Note: the PDK is modified. The flow below ran on IHP SG13G2 with a modified .lib file, in which the cells' delays, pin capacitances and power were randomly rescaled. The results are therefore not those of the original IHP SG13G2. The other PDK files (.lef, .gds, wire RC) are unchanged.

File: src/rtl/button_decoder.sv
// -----------------------------------------------------------------------------
// button_decoder
//
// Turns one raw, bouncing pushbutton pin into a clean debounced level plus
// single-cycle command pulses for the colour-sequencing logic:
//   - short_press : button released before the long-press threshold
//   - long_press  : button held for LONG_PRESS_CYCLES
//   - repeat_tick : every REPEAT_CYCLES while still held after long_press
//
// Pipeline: 2-flop synchroniser -> polarity normalise -> counter debouncer ->
// press-classification FSM (IDLE / PRESSED / HELD). All outputs are registered.
//
// Ports:
//   clk          in   system clock (12 MHz board clock)
//   rst_n        in   asynchronous active-low reset
//   btn_raw      in   raw asynchronous button pin
//   pressed      out  debounced level, 1 = button down
//   short_press  out  1-cycle pulse, release before the long-press threshold
//   long_press   out  1-cycle pulse, button held LONG_PRESS_CYCLES
//   repeat_tick  out  1-cycle pulse every REPEAT_CYCLES while held after
//                     long_press
//
// Parameter legal ranges: DEBOUNCE_CYCLES >= 1, LONG_PRESS_CYCLES > 1,
// REPEAT_CYCLES >= 1.
// -----------------------------------------------------------------------------
module button_decoder #(
  parameter int unsigned DEBOUNCE_CYCLES   = 120000,
  parameter int unsigned LONG_PRESS_CYCLES = 6000000,
  parameter int unsigned REPEAT_CYCLES     = 2000000,
  parameter bit          ACTIVE_LOW        = 1'b1
) (
  input  logic clk,
  input  logic rst_n,
  input  logic btn_raw,
  output logic pressed,
  output logic short_press,
  output logic long_press,
  output logic repeat_tick
);

  // ---------------------------------------------------------------------------
  // Widths and terminal counts
  // ---------------------------------------------------------------------------
  localparam int DB_W   = $clog2(DEBOUNCE_CYCLES + 1);
  localparam int HOLD_W = $clog2(LONG_PRESS_CYCLES);
  localparam int REP_W  = (REPEAT_CYCLES > 1) ? $clog2(REPEAT_CYCLES) : 1;

  localparam logic [DB_W-1:0]   DB_LAST    = DB_W'(DEBOUNCE_CYCLES - 1);
  localparam logic [HOLD_W-1:0] HOLD_FIRST = HOLD_W'(1);
  localparam logic [HOLD_W-1:0] HOLD_LAST  = HOLD_W'(LONG_PRESS_CYCLES - 1);
  localparam logic [REP_W-1:0]  REP_LAST   = REP_W'(REPEAT_CYCLES - 1);

  // Pin level when the button is up; the synchroniser resets to it so that a
  // button already held at reset release is seen as a fresh edge.
  localparam logic RELEASED_LVL = ACTIVE_LOW ? 1'b1 : 1'b0;

  // ---------------------------------------------------------------------------
  // Synchroniser
  // ---------------------------------------------------------------------------
  logic sync1_q;
  logic sync2_q;
  logic btn_s;

  always_ff @(posedge clk or negedge rst_n) begin
    if (!rst_n) begin
      sync1_q <= RELEASED_LVL;
      sync2_q <= RELEASED_LVL;
    end else begin
      sync1_q <= btn_raw;
      sync2_q <= sync1_q;
    end
  end

  // Normalised: 1 means the button is down regardless of pin polarity.
  assign btn_s = sync2_q ^ RELEASED_LVL;

  // ---------------------------------------------------------------------------
  // Debouncer
  // db_cnt counts consecutive cycles in which btn_s disagrees with the
  // debounced level; any agreeing cycle restarts it.
  // ---------------------------------------------------------------------------
  logic [DB_W-1:0] db_cnt_q;
  logic [DB_W-1:0] db_cnt_d;
  logic            pressed_q;
  logic            pressed_d;

  always_comb begin
    db_cnt_d  = db_cnt_q;
    pressed_d = pressed_q;
    if (btn_s == pressed_q) begin
      db_cnt_d = '0;
    end else if (db_cnt_q == DB_LAST) begin
      pressed_d = btn_s;
      db_cnt_d  = '0;
    end else begin
      db_cnt_d = db_cnt_q + DB_W'(1);
    end
  end

  always_ff @(posedge clk or negedge rst_n) begin
    if (!rst_n) begin
      db_cnt_q  <= '0;
      pressed_q <= 1'b0;
    end else begin
      db_cnt_q  <= db_cnt_d;
      pressed_q <= pressed_d;
    end
  end

  // ---------------------------------------------------------------------------
  // Press-classification FSM
  // ---------------------------------------------------------------------------
  typedef enum logic [1:0] {
    ST_IDLE    = 2'd0,
    ST_PRESSED = 2'd1,
    ST_HELD    = 2'd2
  } state_e;

  state_e            state_q;
  state_e            state_d;
  logic [HOLD_W-1:0] hold_cnt_q;
  logic [HOLD_W-1:0] hold_cnt_d;
  logic [REP_W-1:0]  rep_cnt_q;
  logic [REP_W-1:0]  rep_cnt_d;
  logic              short_q;
  logic              short_d;
  logic              long_q;
  logic              long_d;
  logic              tick_q;
  logic              tick_d;

  always_comb begin
    state_d    = state_q;
    hold_cnt_d = hold_cnt_q;
    rep_cnt_d  = rep_cnt_q;
    short_d    = 1'b0;
    long_d     = 1'b0;
    tick_d     = 1'b0;

    case (state_q)
      ST_IDLE: begin
        if (pressed_q) begin
          state_d    = ST_PRESSED;
          // The cycle spent leaving IDLE already counts as held time, so
          // long_press lands exactly LONG_PRESS_CYCLES after pressed rises.
          hold_cnt_d = HOLD_FIRST;
        end
      end

      ST_PRESSED: begin
        // Release is tested first: a release coinciding with the threshold
        // still classifies as a short press.
        if (!pressed_q) begin
          short_d = 1'b1;
          state_d = ST_IDLE;
        end else if (hold_cnt_q == HOLD_LAST) begin
          long_d    = 1'b1;
          state_d   = ST_HELD;
          rep_cnt_d = '0;
        end else begin
          hold_cnt_d = hold_cnt_q + HOLD_W'(1);
        end
      end

      ST_HELD: begin
        if (!pressed_q) begin
          state_d = ST_IDLE;
        end else if (rep_cnt_q == REP_LAST) begin
          tick_d    = 1'b1;
          rep_cnt_d = '0;
        end else begin
          rep_cnt_d = rep_cnt_q + REP_W'(1);
        end
      end

      default: begin
        state_d = ST_IDLE;
      end
    endcase
  end

  always_ff @(posedge clk or negedge rst_n) begin
    if (!rst_n) begin
      state_q    <= ST_IDLE;
      hold_cnt_q <= '0;
      rep_cnt_q  <= '0;
      short_q    <= 1'b0;
      long_q     <= 1'b0;
      tick_q     <= 1'b0;
    end else begin
      state_q    <= state_d;
      hold_cnt_q <= hold_cnt_d;
      rep_cnt_q  <= rep_cnt_d;
      short_q    <= short_d;
      long_q     <= long_d;
      tick_q     <= tick_d;
    end
  end

  // ---------------------------------------------------------------------------
  // Outputs
  // ---------------------------------------------------------------------------
  assign pressed     = pressed_q;
  assign short_press = short_q;
  assign long_press  = long_q;
  assign repeat_tick = tick_q;

endmodule

File: config.mk
export PLATFORM = ihp-sg13g2
export DESIGN_NAME = button_decoder
export DESIGN_NICKNAME = d
export VERILOG_FILES = /design/src/rtl/button_decoder.sv
export SDC_FILE = /design/constraint.sdc
export NUM_CORES = 1
export LEC_CHECK = 0
export ABC_AREA = 1
export BUFFER_PORTS_ARGS = -buffer_cell sg13g2_buf_2
export CORE_AREA = 24 24 190 152
export DETAILED_ROUTE_END_ITERATION = 16
export DIE_AREA = 0 0 214 176
export LIB_FILES = /design/modified/sg13g2_stdcell_typ_1p20V_25C.lib
export SLEW_MARGIN = 20
export SYNTH_ARGS = -nofsm -noshare
export SYNTH_HDL_FRONTEND = slang
export SYNTH_SLANG_ARGS = --single-unit
File: constraint.sdc
create_clock -name clk -period 1.44 [get_ports clk]
set_clock_uncertainty 0.05 [all_clocks]
set_input_delay 0.36 -clock clk [delete_from_list [all_inputs] [get_ports clk]]
set_output_delay 0.36 -clock clk [all_outputs]
set_load 0.02 [all_outputs]
File: ihp-sg13g2_excerpts/config.mk
# Excerpt of ihp-sg13g2/config.mk
# A value set with ?= is a default, which the design's own settings replace.
export DONT_USE_CELLS += \
sg13g2_lgcp_1 \
sg13g2_sighold \
sg13g2_slgcp_1 \
sg13g2_dfrbp_2
export CORE_MARGIN ?= 17.5
export PLACE_DENSITY ?= 0.65
export MIN_ROUTING_LAYER    ?= Metal2
export MAX_ROUTING_LAYER    ?= Metal5
File: ihp-sg13g2_excerpts/tech.lef
# Excerpt of ihp-sg13g2/lef/sg13g2_tech.lef
LAYER Metal1
  TYPE ROUTING ;
  DIRECTION HORIZONTAL ;
  PITCH 0.42 ;
  WIDTH 0.16 ;
END Metal1
LAYER Metal2
  TYPE ROUTING ;
  DIRECTION VERTICAL ;
  PITCH 0.48 ;
  WIDTH 0.20 ;
END Metal2
LAYER Metal3
  TYPE ROUTING ;
  DIRECTION HORIZONTAL ;
  PITCH 0.42 ;
  WIDTH 0.20 ;
END Metal3
LAYER Metal4
  TYPE ROUTING ;
  DIRECTION VERTICAL ;
  PITCH 0.48 ;
  WIDTH 0.20 ;
END Metal4
LAYER Metal5
  TYPE ROUTING ;
  DIRECTION HORIZONTAL ;
  PITCH 0.42 ;
  WIDTH 0.20 ;
END Metal5
# Excerpt of ihp-sg13g2/lef/sg13g2_stdcell.lef
SITE CoreSite
  CLASS CORE ;
  SIZE 0.48 BY 3.78 ;
END CoreSite
File: ihp-sg13g2_excerpts/setRC.tcl
# Excerpt of ihp-sg13g2/setRC.tcl
# Resistance in kohm and capacitance in pF, per um of wire. Final timing uses extracted values instead.
set_layer_rc -layer Metal2 -resistance 2.53519E-03 -capacitance 1.69121E-04
set_layer_rc -layer Metal3 -resistance 1.54329E-03 -capacitance 1.82832E-04
set_layer_rc -layer Metal4 -resistance 6.31424E-04 -capacitance 1.66454E-04
set_layer_rc -layer Metal5 -resistance 6.84051E-04 -capacitance 8.57431E-05
set_wire_rc -signal -resistance 2.07259E-03 -capacitance 1.73072E-04
set_wire_rc -clock -resistance 2.48603E-03 -capacitance 1.44812E-04
File: ihp-sg13g2_excerpts/modified/cells.lib
/* modified .lib (not the original values) */
/* An excerpt, not the whole library; the values are the modified ones that the flow read. Cells:
   for some kinds of gate, the type with the most total area after synthesis (run 1). It also covers
   part of the worst setup path after synthesis (run 1). Delay tables are given for some arcs of
   that path, cut to the rows and columns near its slews and loads. The other tables are samples,
   cut to their first index points. Other cells, attributes and tables are omitted. */
/* /design/modified/sg13g2_stdcell_typ_1p20V_25C.lib (modified) */
library (sg13g2_stdcell_typ_1p20V_25C) {
  delay_model : table_lookup;
  capacitive_load_unit (1,pf);
  leakage_power_unit : "1pW";
  time_unit : "1ns";
  voltage_unit : "1V";
  nom_voltage : 1.2;
  power_lut_template (POWER_7x7ds1) {
    variable_1 : input_transition_time;
    variable_2 : total_output_net_capacitance;
  }
  lu_table_template (TIMING_DELAY_7x7ds1) {
    variable_1 : input_net_transition;
    variable_2 : total_output_net_capacitance;
  }
  power_lut_template (passive_POWER_7x1ds1) {
    variable_1 : input_transition_time;
  }
  cell (sg13g2_a221oi_1) {
    area : 14.5152;
    cell_leakage_power : 99.4493;
    pin (Y) {
      direction : "output";
      function : "!((A1*A2)+(B1*B2)+C1)";
      max_capacitance : 0.3;
      timing () {
        related_pin : "A1";
        timing_sense : negative_unate;
        timing_type : combinational;
        cell_rise (TIMING_DELAY_7x7ds1) {
          index_1 ("0.0186, 0.0966");
          index_2 ("0.001, 0.0234");
          values ( \
            "0.104654, 0.301203", \
            "0.132434, 0.331044" \
          );
        }
      }
    }
    pin (A1) {
      direction : "input";
      capacitance : 0.00323354;
    }
    pin (A2) {
      direction : "input";
      capacitance : 0.00327269;
    }
    pin (B1) {
      direction : "input";
      capacitance : 0.00318774;
    }
    pin (B2) {
      direction : "input";
      capacitance : 0.00329244;
    }
    pin (C1) {
      direction : "input";
      capacitance : 0.00311293;
    }
  }
  cell (sg13g2_and2_1) {
    area : 9.072;
    cell_leakage_power : 149.995;
    pin (X) {
      direction : "output";
      function : "(A*B)";
      max_capacitance : 0.3;
      timing () {
        related_pin : "A";
        timing_sense : positive_unate;
        timing_type : combinational;
        cell_rise (TIMING_DELAY_7x7ds1) {
          index_1 ("0.0186, 0.0966");
          index_2 ("0.001, 0.0234, 0.039");
          values ( \
            "0.0483972, 0.0986099, 0.130513", \
            "0.0718957, 0.122819, 0.154667" \
          );
        }
      }
    }
    pin (A) {
      direction : "input";
      capacitance : 0.00254256;
    }
    pin (B) {
      direction : "input";
      capacitance : 0.00253612;
    }
  }
  cell (sg13g2_buf_2) {
    area : 9.072;
    cell_leakage_power : 112.558;
    pin (X) {
      direction : "output";
      function : "A";
      max_capacitance : 0.6;
      timing () {
        related_pin : "A";
        timing_sense : positive_unate;
        timing_type : combinational;
        cell_rise (TIMING_DELAY_7x7ds1) {
          index_1 ("0.0186, 0.0966, 0.174");
          index_2 ("0.001, 0.0468");
          values ( \
            "0.0633572, 0.142608", \
            "0.105664, 0.186137", \
            "0.133038, 0.215185" \
          );
        }
      }
    }
    pin (A) {
      direction : "input";
      capacitance : 0.00314311;
    }
  }
  cell (sg13g2_dfrbpq_1) {
    area : 48.9888;
    cell_leakage_power : 382.887;
    pin (Q) {
      direction : "output";
      function : "IQ";
      max_capacitance : 0.3;
      timing () {
        related_pin : "CLK";
        timing_sense : non_unate;
        timing_type : rising_edge;
        cell_rise (TIMING_DELAY_7x7ds1) {
          index_1 ("0.0186, 0.0966");
          index_2 ("0.001, 0.0234, 0.039");
          values ( \
            "0.123486, 0.175029, 0.209249", \
            "0.153168, 0.205165, 0.239476" \
          );
        }
      }
    }
    pin (CLK) {
      direction : "input";
      capacitance : 0.00337901;
      internal_power () {
        rise_power (passive_POWER_7x1ds1) {
          index_1 ("0.0186, 0.0966, 0.174");
          values ( \
            "0.0195528, 0.0188691, 0.0189158" \
          );
        }
      }
    }
    pin (D) {
      direction : "input";
      capacitance : 0.00173194;
    }
    pin (RESET_B) {
      direction : "input";
      capacitance : 0.00620573;
    }
    ff (IQ,IQN) {
      clear : "RESET_B'";
      clocked_on : "CLK";
      next_state : "D";
    }
  }
  cell (sg13g2_inv_1) {
    area : 5.4432;
    cell_leakage_power : 63.6332;
    pin (Y) {
      direction : "output";
      function : "!(A)";
      max_capacitance : 0.3;
      internal_power () {
        related_pin : "A";
        rise_power (POWER_7x7ds1) {
          index_1 ("0.0186, 0.0966, 0.174");
          index_2 ("0.001, 0.0234, 0.039");
          values ( \
            "0.00168539, 0.00216731, 0.00216068", \
            "0.00168489, 0.00189904, 0.00198414", \
            "0.00188855, 0.00183722, 0.00188862" \
          );
        }
      }
    }
    pin (A) {
      direction : "input";
      capacitance : 0.0040431;
    }
  }
  cell (sg13g2_inv_2) {
    area : 7.2576;
    pin (Y) {
      direction : "output";
      function : "!(A)";
      max_capacitance : 0.6;
      timing () {
        related_pin : "A";
        timing_sense : negative_unate;
        timing_type : combinational;
        cell_rise (TIMING_DELAY_7x7ds1) {
          index_1 ("0.0186, 0.0966, 0.174");
          index_2 ("0.001, 0.0468");
          values ( \
            "0.0227099, 0.107064", \
            "0.0427526, 0.160929", \
            "0.0524847, 0.203333" \
          );
        }
      }
    }
    pin (A) {
      direction : "input";
      capacitance : 0.00800158;
    }
  }
  cell (sg13g2_mux2_1) {
    area : 18.144;
    cell_leakage_power : 145.34;
    pin (X) {
      direction : "output";
      function : "(!S*A0)+(S*A1)";
      max_capacitance : 0.3;
      timing () {
        related_pin : "A0";
        timing_sense : positive_unate;
        timing_type : combinational;
        cell_rise (TIMING_DELAY_7x7ds1) {
          index_1 ("0.0186, 0.0966");
          index_2 ("0.001, 0.0234, 0.039");
          values ( \
            "0.0730967, 0.138437, 0.179507", \
            "0.105955, 0.171603, 0.212762" \
          );
        }
      }
    }
    pin (A0) {
      direction : "input";
      capacitance : 0.00294738;
    }
    pin (A1) {
      direction : "input";
      capacitance : 0.00305769;
    }
    pin (S) {
      direction : "input";
      capacitance : 0.00535333;
    }
  }
  cell (sg13g2_nand2_1) {
    area : 7.2576;
    cell_leakage_power : 52.8096;
    pin (Y) {
      direction : "output";
      function : "!(A*B)";
      max_capacitance : 0.3;
    }
    pin (A) {
      direction : "input";
      capacitance : 0.00291479;
    }
    pin (B) {
      direction : "input";
      capacitance : 0.0030079;
    }
  }
  cell (sg13g2_nand2_2) {
    area : 10.8864;
    pin (Y) {
      direction : "output";
      function : "!(A*B)";
      max_capacitance : 0.6;
      timing () {
        related_pin : "A";
        timing_sense : negative_unate;
        timing_type : combinational;
        cell_fall (TIMING_DELAY_7x7ds1) {
          index_1 ("0.0186, 0.0966");
          index_2 ("0.001, 0.0468, 0.078");
          values ( \
            "0.0227624, 0.105359, 0.159888", \
            "0.0399046, 0.139306, 0.194497" \
          );
        }
      }
    }
    pin (A) {
      direction : "input";
      capacitance : 0.00564754;
    }
    pin (B) {
      direction : "input";
      capacitance : 0.00577026;
    }
  }
  cell (sg13g2_nand3_1) {
    area : 9.072;
    pin (Y) {
      direction : "output";
      function : "!(A*B*C)";
      max_capacitance : 0.3;
      timing () {
        related_pin : "B";
        timing_sense : negative_unate;
        timing_type : combinational;
        cell_fall (TIMING_DELAY_7x7ds1) {
          index_1 ("0.0186, 0.0966");
          index_2 ("0.001, 0.0234, 0.039");
          values ( \
            "0.0437181, 0.154687, 0.230948", \
            "0.0650267, 0.182913, 0.259559" \
          );
        }
      }
    }
    pin (A) {
      direction : "input";
      capacitance : 0.00290857;
    }
    pin (B) {
      direction : "input";
      capacitance : 0.00303958;
    }
    pin (C) {
      direction : "input";
      capacitance : 0.00300896;
    }
  }
  cell (sg13g2_nand4_1) {
    area : 10.8864;
    pin (Y) {
      direction : "output";
      function : "!(A*B*C*D)";
      max_capacitance : 0.3;
      timing () {
        related_pin : "A";
        timing_sense : negative_unate;
        timing_type : combinational;
        cell_fall (TIMING_DELAY_7x7ds1) {
          index_1 ("0.0186, 0.0966, 0.174");
          index_2 ("0.001, 0.0234");
          values ( \
            "0.0468566, 0.193692", \
            "0.0682927, 0.220991", \
            "0.0833965, 0.248251" \
          );
        }
      }
    }
    pin (A) {
      direction : "input";
      capacitance : 0.00289974;
    }
    pin (B) {
      direction : "input";
      capacitance : 0.00304044;
    }
    pin (C) {
      direction : "input";
      capacitance : 0.00305936;
    }
    pin (D) {
      direction : "input";
      capacitance : 0.00302933;
    }
  }
  cell (sg13g2_nor2_1) {
    area : 7.2576;
    cell_leakage_power : 55.5587;
    pin (Y) {
      direction : "output";
      function : "!(A+B)";
      max_capacitance : 0.3;
      internal_power () {
        related_pin : "B";
        rise_power (POWER_7x7ds1) {
          index_1 ("0.0186, 0.0966, 0.174");
          index_2 ("0.001, 0.0234");
          values ( \
            "0.00405789, 0.00481687", \
            "0.00390635, 0.00435673", \
            "0.00418627, 0.00431655" \
          );
        }
      }
    }
    pin (A) {
      direction : "input";
      capacitance : 0.00395288;
    }
    pin (B) {
      direction : "input";
      capacitance : 0.00379478;
    }
  }
  cell (sg13g2_nor3_2) {
    area : 16.3296;
    pin (Y) {
      direction : "output";
      function : "!(A+B+C)";
      max_capacitance : 0.6;
      timing () {
        related_pin : "C";
        timing_sense : negative_unate;
        timing_type : combinational;
        cell_rise (TIMING_DELAY_7x7ds1) {
          index_1 ("0.0186, 0.0966, 0.174, 0.3294");
          index_2 ("0.001, 0.0468, 0.078");
          values ( \
            "0.0379643, 0.207891, 0.320422", \
            "0.0570125, 0.231928, 0.345047", \
            "0.0687087, 0.257027, 0.3701", \
            "0.0847782, 0.305703, 0.422206" \
          );
        }
      }
    }
    pin (A) {
      direction : "input";
      capacitance : 0.0074876;
    }
    pin (B) {
      direction : "input";
      capacitance : 0.00747734;
    }
    pin (C) {
      direction : "input";
      capacitance : 0.0072434;
    }
  }
  cell (sg13g2_o21ai_1) {
    area : 9.072;
    cell_leakage_power : 88.648;
    pin (Y) {
      direction : "output";
      function : "!((A1+A2)*B1)";
      max_capacitance : 0.3;
      timing () {
        related_pin : "A1";
        timing_sense : negative_unate;
        timing_type : combinational;
        cell_rise (TIMING_DELAY_7x7ds1) {
          index_1 ("0.0186, 0.0966");
          index_2 ("0.001, 0.0234");
          values ( \
            "0.0641678, 0.214682", \
            "0.0915344, 0.245791" \
          );
        }
      }
    }
    pin (A1) {
      direction : "input";
      capacitance : 0.00394471;
    }
    pin (A2) {
      direction : "input";
      capacitance : 0.0039085;
    }
    pin (B1) {
      direction : "input";
      capacitance : 0.00375527;
    }
  }
  cell (sg13g2_xnor2_1) {
    area : 14.5152;
    cell_leakage_power : 208.401;
    pin (Y) {
      direction : "output";
      function : "!(A^B)";
      max_capacitance : 0.3;
      timing () {
        related_pin : "A";
        timing_sense : non_unate;
        timing_type : combinational;
        cell_rise (TIMING_DELAY_7x7ds1) {
          index_1 ("0.0186, 0.0966, 0.174");
          index_2 ("0.001, 0.0234");
          values ( \
            "0.0533082, 0.182687", \
            "0.080299, 0.214211", \
            "0.0970663, 0.24144" \
          );
        }
      }
    }
    pin (A) {
      direction : "input";
      capacitance : 0.00618397;
    }
    pin (B) {
      direction : "input";
      capacitance : 0.00559714;
    }
  }
}
The following results are with the modified .lib, not the original.
# Yosys cells after proc, flatten, opt, wreduce, memory -nomap -nowiden
# Cells that the tools add are included.
# Widths: inputs -> output; s select.
op_classes:
  addsub: 3
  eq_ne: 13
  mux: 24
  bitwise_logic: 2
  reduce_logical: 7
ops:
  columns: ["operator", "count"]
  rows:
  - ["$mux 21", 4]
  - ["$mux 23", 3]
  - ["$pmux 23 s2", 1]
  - ["$pmux 21 s2", 1]
  - ["$mux 17", 2]
  - ["$add 23x1->23 const B", 1]
  - ["$eq 23x23->1 const B", 1]
  - ["$add 21x1->21 const B", 1]
  - ["$eq 21x21->1 const B", 1]
  - ["$add 17x1->17 const B", 1]
  - ["$eq 17x17->1 const B", 1]
  - ["$ne 2x2->1 const B", 6]
  - ["$mux 1", 8]
  - ["$mux 2", 4]
  - ["$reduce_and 4->1", 2]
  - ["$pmux 2 s3", 1]
  - ["$reduce_bool 2->1", 2]
  - ["$ne 3x3->1 const B", 1]
  - ["$reduce_and 3->1", 1]
  - ["$eq 2x1->1 const B", 1]
  - ["$eq 2x2->1 const B", 1]
  - ["$logic_not 2->1", 1]
  - ["$not 1->1", 2]
  - ["$reduce_and 2->1", 1]
  - ["$eq 1x1->1", 1]
word_totals:
  regBits: 69
  input_bits: 3
  out_inout_bits: 4
  word_cells: 59

# Logic depth before layout (Yosys ltp)
# Gate-level depths: netlist (run 1).
depth:
  ltp_word: 4
  ltp_mapped: 13
  depth_no_buf: 13

# Worst setup path after synthesis (run 1)
# OpenSTA, ideal clock, no wires.
synth_path:
  kind: "register to register"
  from: "register db_cnt_q[0]"
  to: "register db_cnt_q[14]"
  setup_time_ns: 0.098
  arrival_ns: 1.025
  t_required_ns: 1.292
  path_slack_ns: 0.267
  stages_incl_launch_ff: 11
  path_buffers: 0
  synth_period_minus_slack_ns: 1.173
  cell_sequence: "dfrbpq_1 nand3_1 nor3_2 nand4_1 nor2b_2 nand4_1 nor2b_2 nand2_2 inv_2 nor2_1 nor3_2"
synth_via:
  elab_chain_cells: 3
  elab_cells_between_ends: 4
  cone_classes: "add/sub: 1; eq/ne: 1; mux: 2"
synth_lines:
  columns: ["element", "line", "rtl"]
  rows:
  - ["start: declaration", "82", "logic [DB_W-1:0] db_cnt_q;"]
  - ["start signal: assignment", "105", "db_cnt_q <= db_cnt_d;"]
  - ["$add 17x1->17 or $eq 17x17->1 (tied branches)", "96, 92", null]
  - ["$mux 17 (*)", "92", "end else if (db_cnt_q == DB_LAST) begin"]
  - ["$mux 17 (*)", "90", "if (btn_s == pressed_q) begin"]
  - ["net db_cnt_d[14]", "83", "logic [DB_W-1:0] db_cnt_d;"]
# The timed path passes the listed nets; every way through them passes the cells marked *.
# A chain may end at the register's enable or synchronous reset.

# Final worst setup path (run 1)
layout_path:
  from: "register hold_cnt_q[0]"
  to: "register hold_cnt_q[15]"
layout_via:
  elab_chain_cells: 4
  elab_cells_between_ends: 7
  cone_classes: "add/sub: 1; eq/ne: 2; mux: 3; reduce/logical: 1"
layout_lines:
  columns: ["element", "line", "rtl"]
  rows:
  - ["start: declaration", "121", "logic [HOLD_W-1:0] hold_cnt_q;"]
  - ["start signal: assignment", "192", "hold_cnt_q <= hold_cnt_d;"]
  - ["$add 23x1->23", "161", "hold_cnt_d = hold_cnt_q + HOLD_W'(1);"]
  - ["$mux 23", "156", "end else if (hold_cnt_q == HOLD_LAST) begin"]
  - ["$mux 23", "153", "if (!pressed_q) begin"]
  - ["$pmux 23 s2", "140", "case (state_q)"]
# Parallel ways exist; a longest one is shown, timed or not. The select of a mux whose other input is x is not followed.

# Use of the excerpt's cells after synthesis (run 1)
synth_cells_by_type:
  columns: ["cell", "count", "area_um2"]
  rows:
  - ["dfrbpq_1", 69, 3380.2]
  - ["nor2_1", 57, 413.7]
  - ["inv_1", 66, 359.3]
  - ["nand2_1", 48, 348.4]
  - ["nand3_1", 22, 199.6]
  - ["nand4_1", 11, 119.8]
  - ["a221oi_1", 8, 116.1]
  - ["nor3_2", 7, 114.3]
  - ["and2_1", 8, 72.6]
  - ["nand2_2", 4, 43.5]
  - ["o21ai_1", 4, 36.3]
  - ["buf_2", 2, 18.1]
  - ["mux2_1", 1, 18.1]
  - ["xnor2_1", 1, 14.5]
  - ["inv_2", 1, 7.3]
  - ["types not in the excerpt (12)", 84, 820.1]
  - ["all cells", 393, 6081.8]

# Worst setup path after synthesis (run 1), arc by arc
# OpenSTA, ideal clock, no wires.
synth_path_start:
  kind: "register to register"
  launch_clock_arrival_ns: 0.0000
synth_arcs:
  columns: ["cell", "arc", "edge_in_out", "in_slew_ns", "fanout", "load_pF", "arc_delay_ns", "out_arrival_ns"]
  rows:
  - ["dfrbpq_1", "CLK to Q", "rise to rise", 0.0000, 4, 0.0135, 0.1452, 0.1452]
  - ["nand3_1", "B to Y", "rise to fall", 0.0516, 3, 0.0147, 0.1223, 0.2675]
  - ["nor3_2", "C to Y", "fall to rise", 0.1181, 4, 0.0137, 0.1098, 0.3773]
  - ["nand4_1", "A to Y", "rise to fall", 0.1091, 2, 0.0111, 0.1407, 0.5180]
  - ["nor2b_2", "A to Y", "fall to rise", 0.1352, 4, 0.0137, 0.0833, 0.6013]
  - ["nand4_1", "A to Y", "rise to fall", 0.0749, 2, 0.0111, 0.1307, 0.7320]
  - ["nor2b_2", "A to Y", "fall to rise", 0.1322, 5, 0.0194, 0.0991, 0.8312]
  - ["nand2_2", "A to Y", "rise to fall", 0.0918, 2, 0.0150, 0.0688, 0.9000]
  - ["inv_2", "A to Y", "fall to rise", 0.0552, 2, 0.0078, 0.0469, 0.9469]
  - ["nor2_1", "B to Y", "rise to fall", 0.0381, 1, 0.0070, 0.0351, 0.9820]
  - ["nor3_2", "C to Y", "fall to rise", 0.0301, 1, 0.0017, 0.0435, 1.0255]
synth_capture:
  arrival_ns: 1.0255
  t_required_ns: 1.2921
  path_slack_ns: 0.2666

The following results are with the modified .lib, not the original.
==> impl_metrics.json, run 1 <==
{
  "status": "finished, violations left",
  "violations": "fanout limit",
  "synthTopCellsByArea": "dfrbpq_1, nor2_1, inv_1, nand2_1, nor3_1",
  "whs_ns": 0.05969,
  "grt_pass1_wl_um": 15930,
  "num_vias": 2718,
  "end_kind": "register",
  "synthCells": 393,
  "antenna_cells_inserted": 0,
  "drtIter0Drc": 88,
  "boundaryPins": 7,
  "ir_worst_vdd_mv": 14.68,
  "finalMaxSlewViolations": 0,
  "internal_power_mw": 6.673,
  "p_leak_nw": 548.9,
  "min_from": "btn_raw",
  "min_path_cells": 2,
  "areaGrowthSynthToFinish_pct": 19.99,
  "synth.area.mux_share_pct": 0.2983,
  "hold_buffers": 0,
  "dieArea_mm2": 0.03766,
  "nFillCells": 1322,
  "place_area_mm2": 0.006307,
  "first_global_vias": 2777,
  "r2r_end": "hold_cnt_q[15]",
  "vias_per_cell": 5.922,
  "clkPwrFrac_pct": 38.0,
  "r2r_slack_ns": 0.08,
  "synthXorXnorAreaFrac_pct": 0.4773,
  "clkTransAtPathRegs_ns": 0.03,
  "insertion_delay_ns": 0.37,
  "synthSimpleGateAreaFrac_pct": 32.73,
  "synth-seq-cells": 69,
  "synth.most_common_cell": "dfrbpq_1",
  "core_mm2": 0.02066,
  "htree_levels": 4,
  "syn-num-nets": 396,
  "clock_path_buffers": 2,
  "wl_metal3_um": 4414,
  "r2r_cells": 8,
  "synth_cell_types": 27,
  "post_drt_wl_per_cell_um": 20.49,
  "crit_type": "register to register",
  "dr.pass1.iters": 4,
  "start_util_pct": 29.44,
  "reg2reg_from": "hold_cnt_q[0]",
  "syn_area_mm2": 0.006082,
  "p_sw_share_pct": 11.03,
  "ys.flop_type": "dfrbpq_1",
  "synth_seq_area_share_pct": 55.58,
  "antenna_found_initial": 0,
  "min_path_type": "input port to register",
  "synth-compound-area-share_pct": 4.474,
  "maxCapViolations": 0,
  "combPwrFrac_pct": 0.7,
  "cts_tree": "built",
  "crit_required_ns": 1.67,
  "drc": 0,
  "worst_ep_arrival_time_ns": 1.59,
  "crit_fanout": 5,
  "yosysTopAreaCellShare_pct": 55.58,
  "die_w_um": 214,
  "syn_area_per_cell_um2": 15.48,
  "grt_usage_pct": 3.678,
  "wl_metal4_um": 103,
  "gp_congestion": 0.4783,
  "gr-total-overflow": 0,
  "period_needed_ns": 1.361,
  "worstMarginPinSlew_ns": 0.2949,
  "synth_comb_area_leader": "simple AND/OR/NAND/NOR gates",
  "switchingPower_mw": 0.8271,
  "numCtsBuffers": 17,
  "p_seq_share_pct": 61.3,
  "num_rows": 33,
  "cts_root_buffer": "buf_8",
  "finalCritPeriodShare_pct": 94.52,
  "slew-limit-headroom_pct": 88.24,
  "finalHoldViolations": 0,
  "dieHeight_um": 176,
  "drv_fanout": 1,
  "wl_um": 9407,
  "grt_max_degree": 17,
  "powerDensity_mw_per_mm2": 1028,
  "drive_gt1_share_pct": 15.69,
  "fin_area_mm2": 0.007298,
  "n_tap_cell": 0,
  "whs_endpoint": "sync1_q",
  "crit_path_start_kind": "register",
  "synth_largest_area_cell": "dfrbpq_1",
  "setup_violations": 0,
  "wl_metal2_um": 4889,
  "hpwlAfterDp_um": 6892,
  "ant_nets": 0,
  "final_nets": 453,
  "cts_sinks": 69,
  "synthTopCellsByCount": "dfrbpq_1, inv_1, nor2_1",
  "portBuffers": 6,
  "yosys_warnings": 1,
  "fmax_ghz": 0.7347
}
[registers in the layout, indices dropped and copies added (netlist names)]
signal,flops
state_q,2
long_press,1
db_cnt_q,17
sync1_q,1
pressed,1
rep_cnt_q,21
sync2_q,1
hold_cnt_q,23
repeat_tick,1
short_press,1
[critical path, stage by stage (launching register included)]
cell	delay, ns
dfrbpq_1	0.17
nand3_1	0.07
nor2b_1	0.08
nand3_1	0.17
nor2b_2	0.08
nand4_1	0.25
nor3_2	0.17
nand4_1	0.14
a21oi_1	0.09
[placed cells by master (no fill, tap or decap), drive strengths merged]
cell / count
nor4: 6
o21ai: 4
inv: 67
nand3: 22
and3: 4
and2: 8
a221oi: 8
buf: 69
nand4: 11
xnor2: 1
a22oi: 1
xor2: 1
a21oi: 12
nor3: 44
nand2: 52
mux2: 1
dfrbpq: 69
nor2b: 9
nor2: 62
nand3b: 1
nand2b: 7
[per-layer routing]
layer,track usage (%),share of wire [%]
Metal5,0,0
Metal4,0,1.1
Metal3,6.250,47
Metal2,8.703,52
[how the worst max path moves through the flow]
stage,end,start
6_report,hold_cnt_q[15],hold_cnt_q[0]
5_1_grt,rep_cnt_q[16],rep_cnt_q[0]
4_1_cts,rep_cnt_q[16],hold_cnt_q[12]
3_5_place_dp,rep_cnt_q[16],hold_cnt_q[12]
3_3_place_gp,hold_cnt_q[11],hold_cnt_q[0]
2_1_floorplan,db_cnt_q[14],db_cnt_q[0]
[layout make-up]
cell class / count / area, um2 / area share, %
Timing Repair Buffer: 41 / 361.1 / 4.948
Multi-Input combinational cell: 254 / 2326 / 31.87
Clock buffer: 28 / 849.1 / 11.64
Inverter: 67 / 375.6 / 5.147
Sequential cell: 69 / 3386 / 46.39
[cells by family after synthesis]
group / after synthesis
compound gates: 25
xor+xnor: 2
buf+inv: 70
flops: 69
mux: 1
simple gates: 226
[power groups by stage]
stage / clock (mW) / sequential (mW) / combinational [mW]
after global placement: 0 / 4.65 / 0.0562
after detailed placement: 0 / 4.65 / 0.0574
after floorplan: 0 / 4.65 / 0.0113
final: 2.85 / 4.60 / 0.0561
after CTS: 2.89 / 4.60 / 0.0576
after global routing: 2.97 / 4.59 / 0.0633
[stage by stage]
stage          TNS [ns]  power [mW]  util (%)  worst slack [ns]  instances
2_1_floorplan         0       4.660         -            0.2666        393
3_3_place_gp          0       4.702     30.53            0.1542        420
3_5_place_dp          0       4.704     30.53            0.1048        420
4_1_cts               0       7.541     34.64           0.07077        448
5_1_grt        -0.02545       7.629     35.33          -0.01762        459
6_report              0       7.500     35.33           0.07891        459
[repair_timing]
action	in CTS	in global routing
gates resized for setup	0	17
setup buffers	0	11
endpoints found under the setup margin	0	12
No activity file was read; power rests on OpenSTA's default activity.
==> run 2, diff against run 1 <==
==> constraint.sdc (replaced) <==
create_clock -name clk -period 1.44 [get_ports clk]
set_clock_uncertainty 0.05 [all_clocks]
set_input_delay 0.072 -clock clk [delete_from_list [all_inputs] [get_ports clk]]
set_output_delay 0.072 -clock clk [all_outputs]
set_load 0.02 [all_outputs]
The following results are with the modified .lib, not the original.
==> run 2 against run 1 <==
The run still ends with fanout limit unresolved. Highest routed layer unchanged. Sequential share of layout area is essentially flat. Largest cell class unchanged. Via count grew 2.6%. Sequential power is essentially flat. Largest power group unchanged. Hold slack gained 0.048 ns.
==> impl_metrics.json, run 2 (synthesized netlist as in run 1, its figures left out) <==
{
  "period_needed_ns": 1.345,
  "setup_violations": 0,
  "min_path_type": "register to register",
  "ir_worst_vdd_mv": 15.62,
  "drive_gt1_share_pct": 15.50,
  "cp_slowest_cell": "nand3_1",
  "n_tap_cell": 0,
  "insertion_delay_ns": 0.37,
  "hpwlAfterDp_um": 6912,
  "vias_per_cell": 6.090,
  "antenna_cells_inserted": 0,
  "core_mm2": 0.02066,
  "worstMarginPinSlew_ns": 0.3015,
  "wl_metal4_um": 239,
  "crit_required_ns": 1.66,
  "whs_ns": 0.1074,
  "fmax_ghz": 0.7437,
  "die_w_um": 214,
  "cts_root_buffer": "buf_8",
  "end_kind": "register",
  "p_leak_nw": 549.2,
  "multi_input_area_mm2": 0.002330,
  "start_util_pct": 29.44,
  "clkTransAtPathRegs_ns": 0.03,
  "crit_chain": "nand2_2, nor3_2, nand3_1, nor3_2, nand4_1, nor3_2, nand3_1, nand2_1, nand2_1, nor2_1",
  "powerDensity_mw_per_mm2": 1030,
  "boundaryPins": 7,
  "drtIter0Drc": 108,
  "cts_sinks": 69,
  "status": "finished, violations left",
  "crit_type": "register to register",
  "slew-limit-headroom_pct": 87.98,
  "crit_top_cell": "nor3_2",
  "wl_metal2_um": 5042,
  "finalCritPeriodShare_pct": 93.37,
  "critPathLaunch": "rep_cnt_q[0]",
  "finalMaxSlewViolations": 0,
  "areaGrowthSynthToFinish_pct": 19.90,
  "gp_congestion": 0.4783,
  "cts_tree": "built",
  "post_drt_wl_per_cell_um": 21.06,
  "dieHeight_um": 176,
  "num_rows": 33,
  "num_vias": 2789,
  "reg2reg_from": "rep_cnt_q[0]",
  "largest_reg_flops": 23,
  "regMostFlops": "hold_cnt_q",
  "violations": "fanout limit",
  "wl_metal3_um": 4362,
  "final_nets": 452,
  "min_from": "sync1_q",
  "largestRegisters": "hold_cnt_q x23, rep_cnt_q x21, db_cnt_q x17",
  "numCtsBuffers": 17,
  "register_area_mm2": 0.003384,
  "drc": 0,
  "grt_pass1_wl_um": 16500,
  "slowest_delay_ns": 0.17,
  "maxCapViolations": 0,
  "clock_path_buffers": 2,
  "wl_um": 9644,
  "final_cell_mix": "dfrbpq_1, inv_1, nor2_1",
  "grt_max_degree": 17,
  "crit_path_start_kind": "register",
  "drv_fanout": 1,
  "crit_fanout": 3,
  "place_inst": 417,
  "ant_nets": 0,
  "dieArea_mm2": 0.03766,
  "nFillCells": 1323,
  "grt_usage_pct": 3.745,
  "dr.pass1.iters": 4,
  "portBuffers": 6,
  "worst_ep_arrival_time_ns": 1.56,
  "layout_commonest_cell": "dfrbpq_1",
  "gr-total-overflow": 0,
  "first_global_vias": 2859,
  "antenna_found_initial": 0,
  "finalHoldViolations": 0,
  "fin_cells": 458,
  "htree_levels": 4
}
[run 2: cell types whose count changed in the layout (fill, tap and decap cells not counted), sizes merged]
cell / before / now
dlygate4sd3: 0 / 2
buf: 69 / 66
[run 2: what timing repair did]
item	in CTS	in global routing
setup buffers	0	11
endpoints found under the hold margin	5	0
resized for setup	0	10
endpoints found under the setup margin	0	16
hold buffers	2	0
[run 2: final timing paths]
check | to | slack [ns] | cells past startpoint
setup / recovery | rep_cnt_q[16] | 0.1 | 10
hold / removal | sync2_q | 0.11 | 0
setup reg to reg | rep_cnt_q[16] | 0.1 | 10
hold reg to reg | sync2_q | 0.11 | 0
max in group asynchronous | rep_cnt_q[2] | 0.54 | 4
min in group asynchronous | state_q[1] | 0.35 | 2
[run 2: cell type report]
class | count | area share (%)
sequential | 69 | 46.40
multi-input combinational | 254 | 31.95
clock buffer | 28 | 11.64
inverter | 67 | 5.076
timing repair buffer | 40 | 4.927
[run 2: critical path, delay by kind of cell (launching register included)]
kind | cells | cell delay, ns
flip-flops | 1 | 0.16
AND/OR/NAND/NOR | 10 | 1.03
[run 2: stage by stage]
step / util [%] / TNS (ns) / worst slack (ns) / total power [mW] / instance area (um2)
floorplan: - / 0 / 0.2666 / 4.660 / 6082
global placement: 30.44 / 0 / 0.1530 / 4.702 / 6289
detailed placement: 30.44 / 0 / 0.09030 / 4.704 / 6289
CTS: 34.71 / 0 / 0.07961 / 7.553 / 7171
global route: 35.30 / -0.1749 / -0.04207 / 7.638 / 7292
finish: 35.30 / 0 / 0.09545 / 7.508 / 7292
[run 2: report_power, final]
group | internal [mW] | total [mW] | switching (mW)
Clock | 2.06 | 2.85 | 0.788
Sequential | 4.59 | 4.60 | 0.00346
Combinational | 0.0195 | 0.0606 | 0.0410
Total | 6.67 | 7.51 | 0.833
[run 2: layer usage]
| metal | up-vias | track usage [%] | share of wire [%] |
|---|---|---|---|
| Metal4 | 0 | 0.03533 | 2.5 |
| Metal5 | - | 0 | 0 |
| Metal2 | 1267 | 8.915 | 52 |
| Metal1 | 1462 | - | - |
| Metal3 | 60 | 6.296 | 45 |
==> run 3, diff against run 2 <==
Settings changed: REMOVE_ABC_BUFFERS from default to 1.
The following results are with the modified .lib, not the original.
==> run 3 against run 2 <==
Non-clock buffer count is 16 higher. Utilization is 0.60 points higher. The run still ends with fanout limit unresolved. Highest routed layer unchanged. Clock power hardly changed.
==> impl_metrics.json, run 3 (synthesized netlist as in run 1, its figures left out) <==
{
  "status": "finished, violations left",
  "violations": "fanout limit",
  "fmax_ghz": 0.7421,
  "post_drt_wl_per_cell_um": 20.39,
  "p_leak_nw": 544.1,
  "vias_per_cell": 5.802,
  "grt_usage_pct": 3.626,
  "crit_chain": "nand3_1, nor3_2, nand4_1, nor2b_2, nand4_1, nor2b_2, nand2_2, nor2_2, nor2_1, nor2_1",
  "hpwlAfterDp_um": 7012,
  "layout_commonest_cell": "dfrbpq_1",
  "cts_root_buffer": "buf_8",
  "dr.pass1.iters": 4,
  "antenna_found_initial": 0,
  "gp_congestion": 0.4815,
  "ir_worst_vdd_mv": 25.57,
  "cts_tree": "built",
  "clkTransAtPathRegs_ns": 0.03,
  "min_path_type": "register to register",
  "wl_metal3_um": 4376,
  "worst_ep_arrival_time_ns": 1.56,
  "finalCritPeriodShare_pct": 93.57,
  "regMostFlops": "hold_cnt_q",
  "num_vias": 2750,
  "numCtsBuffers": 17,
  "period_needed_ns": 1.347,
  "largest_reg_flops": 23,
  "boundaryPins": 7,
  "insertion_delay_ns": 0.37,
  "crit_fanout": 5,
  "cp_slowest_cell": "nand4_1",
  "drv_fanout": 1,
  "core_mm2": 0.02066,
  "crit_type": "register to register",
  "gr-total-overflow": 0,
  "finalHoldViolations": 0,
  "drc": 0,
  "rsz0062_at_grt": "true",
  "final_nets": 468,
  "worstMarginPinSlew_ns": 0.3197,
  "start_util_pct": 29.44,
  "htree_levels": 4,
  "n_tap_cell": 0,
  "drtIter0Drc": 137,
  "dieHeight_um": 176,
  "largestRegisters": "hold_cnt_q x23, rep_cnt_q x21, db_cnt_q x17",
  "powerDensity_mw_per_mm2": 1011,
  "grt_max_degree": 17,
  "num_rows": 33,
  "crit_path_start_kind": "register",
  "cts_sinks": 69,
  "ant_nets": 0,
  "wl_metal2_um": 5188,
  "die_w_um": 214,
  "portBuffers": 6,
  "wl_um": 9667,
  "clock_path_buffers": 2,
  "setup_violations": 0,
  "fin_util_pct": 35.90,
  "finalMaxSlewViolations": 0,
  "first_global_vias": 2819,
  "slew-limit-headroom_pct": 87.25,
  "maxCapViolations": 0,
  "wl_metal4_um": 103,
  "dieArea_mm2": 0.03766,
  "final_cell_mix": "dfrbpq_1, inv_1, nor2_1",
  "antenna_cells_inserted": 0,
  "areaGrowthSynthToFinish_pct": 21.93,
  "setup_tns_ns": 0,
  "crit_required_ns": 1.66,
  "grt_pass1_wl_um": 16010,
  "dpl_worst_slack_ns": 0.08910,
  "slowest_delay_ns": 0.20,
  "drive_gt1_share_pct": 15.19,
  "fin_ws_ns": 0.09252,
  "end_kind": "register"
}
[run 3: cell count changes in the layout (fill, tap and decap cells not counted), sizes merged]
cell	delta
buf	+16
[run 3: area by class of cell]
class	instances	area, um2
repair buffers	56	479.0
flip-flops and latches	69	3382
clock buffers	28	849.1
fillers	1327	13240
inverters	67	372.0
multi-input cells	254	2333
[run 3: routing by layer]
layer   vias up  global-route usage [%]  part of all wire [%]
Metal2     1244                   9.045                    54
Metal1     1486                       -                     -
Metal3       20                   5.799                    45
Metal5        -                       0                     0
Metal4        0                       0                   1.1
[run 3: final timing paths]
check | start | to | slack [ns] | depth (start not counted)
min reg2reg | sync1_q | sync2_q | 0.11 | 0
max reg2reg | db_cnt_q[0] | db_cnt_q[15] | 0.09 | 10
max in group asynchronous | rst_n | db_cnt_q[0] | 0.43 | 5
max | db_cnt_q[0] | db_cnt_q[15] | 0.09 | 10
min in group asynchronous | rst_n | rep_cnt_q[2] | 0.35 | 2
min | sync1_q | sync2_q | 0.11 | 0
[run 3: stage by stage]
| step | hold WS, ns | cell area [um2] | total power, mW | instances |
|---|---|---|---|---|
| after global placement | 0.09700 | 6354 | 4.704 | 426 |
| after CTS | 0.1077 | 7243 | 7.540 | 457 |
| after detailed placement | 0.09757 | 6361 | 4.706 | 427 |
| final | 0.1052 | 7415 | 7.497 | 474 |
| after global routing | 0.1103 | 7415 | 7.631 | 474 |
| after floorplan | 0.07152 | 6056 | 4.660 | 390 |
[run 3: power by group]
part           internal, mW  total [mW]  switching (mW)
clock                  2.06        2.84           0.777
sequential             4.59        4.60         0.00316
combinational        0.0212      0.0623          0.0410
total                  6.68        7.50           0.822
[run 3: timing repair]
action                                  CTS  global route
endpoints found under the hold margin     4             0
endpoints found under the setup margin    0            30
resized for setup                         0            12
setup buffers                             0            17
hold buffers                              2             0
[run 3: critical path: cells and delay by family, from the launching register on]
family | cells | cell delay [ns]
DFF | 1 | 0.17
and+or+nand+nor | 10 | 1.04
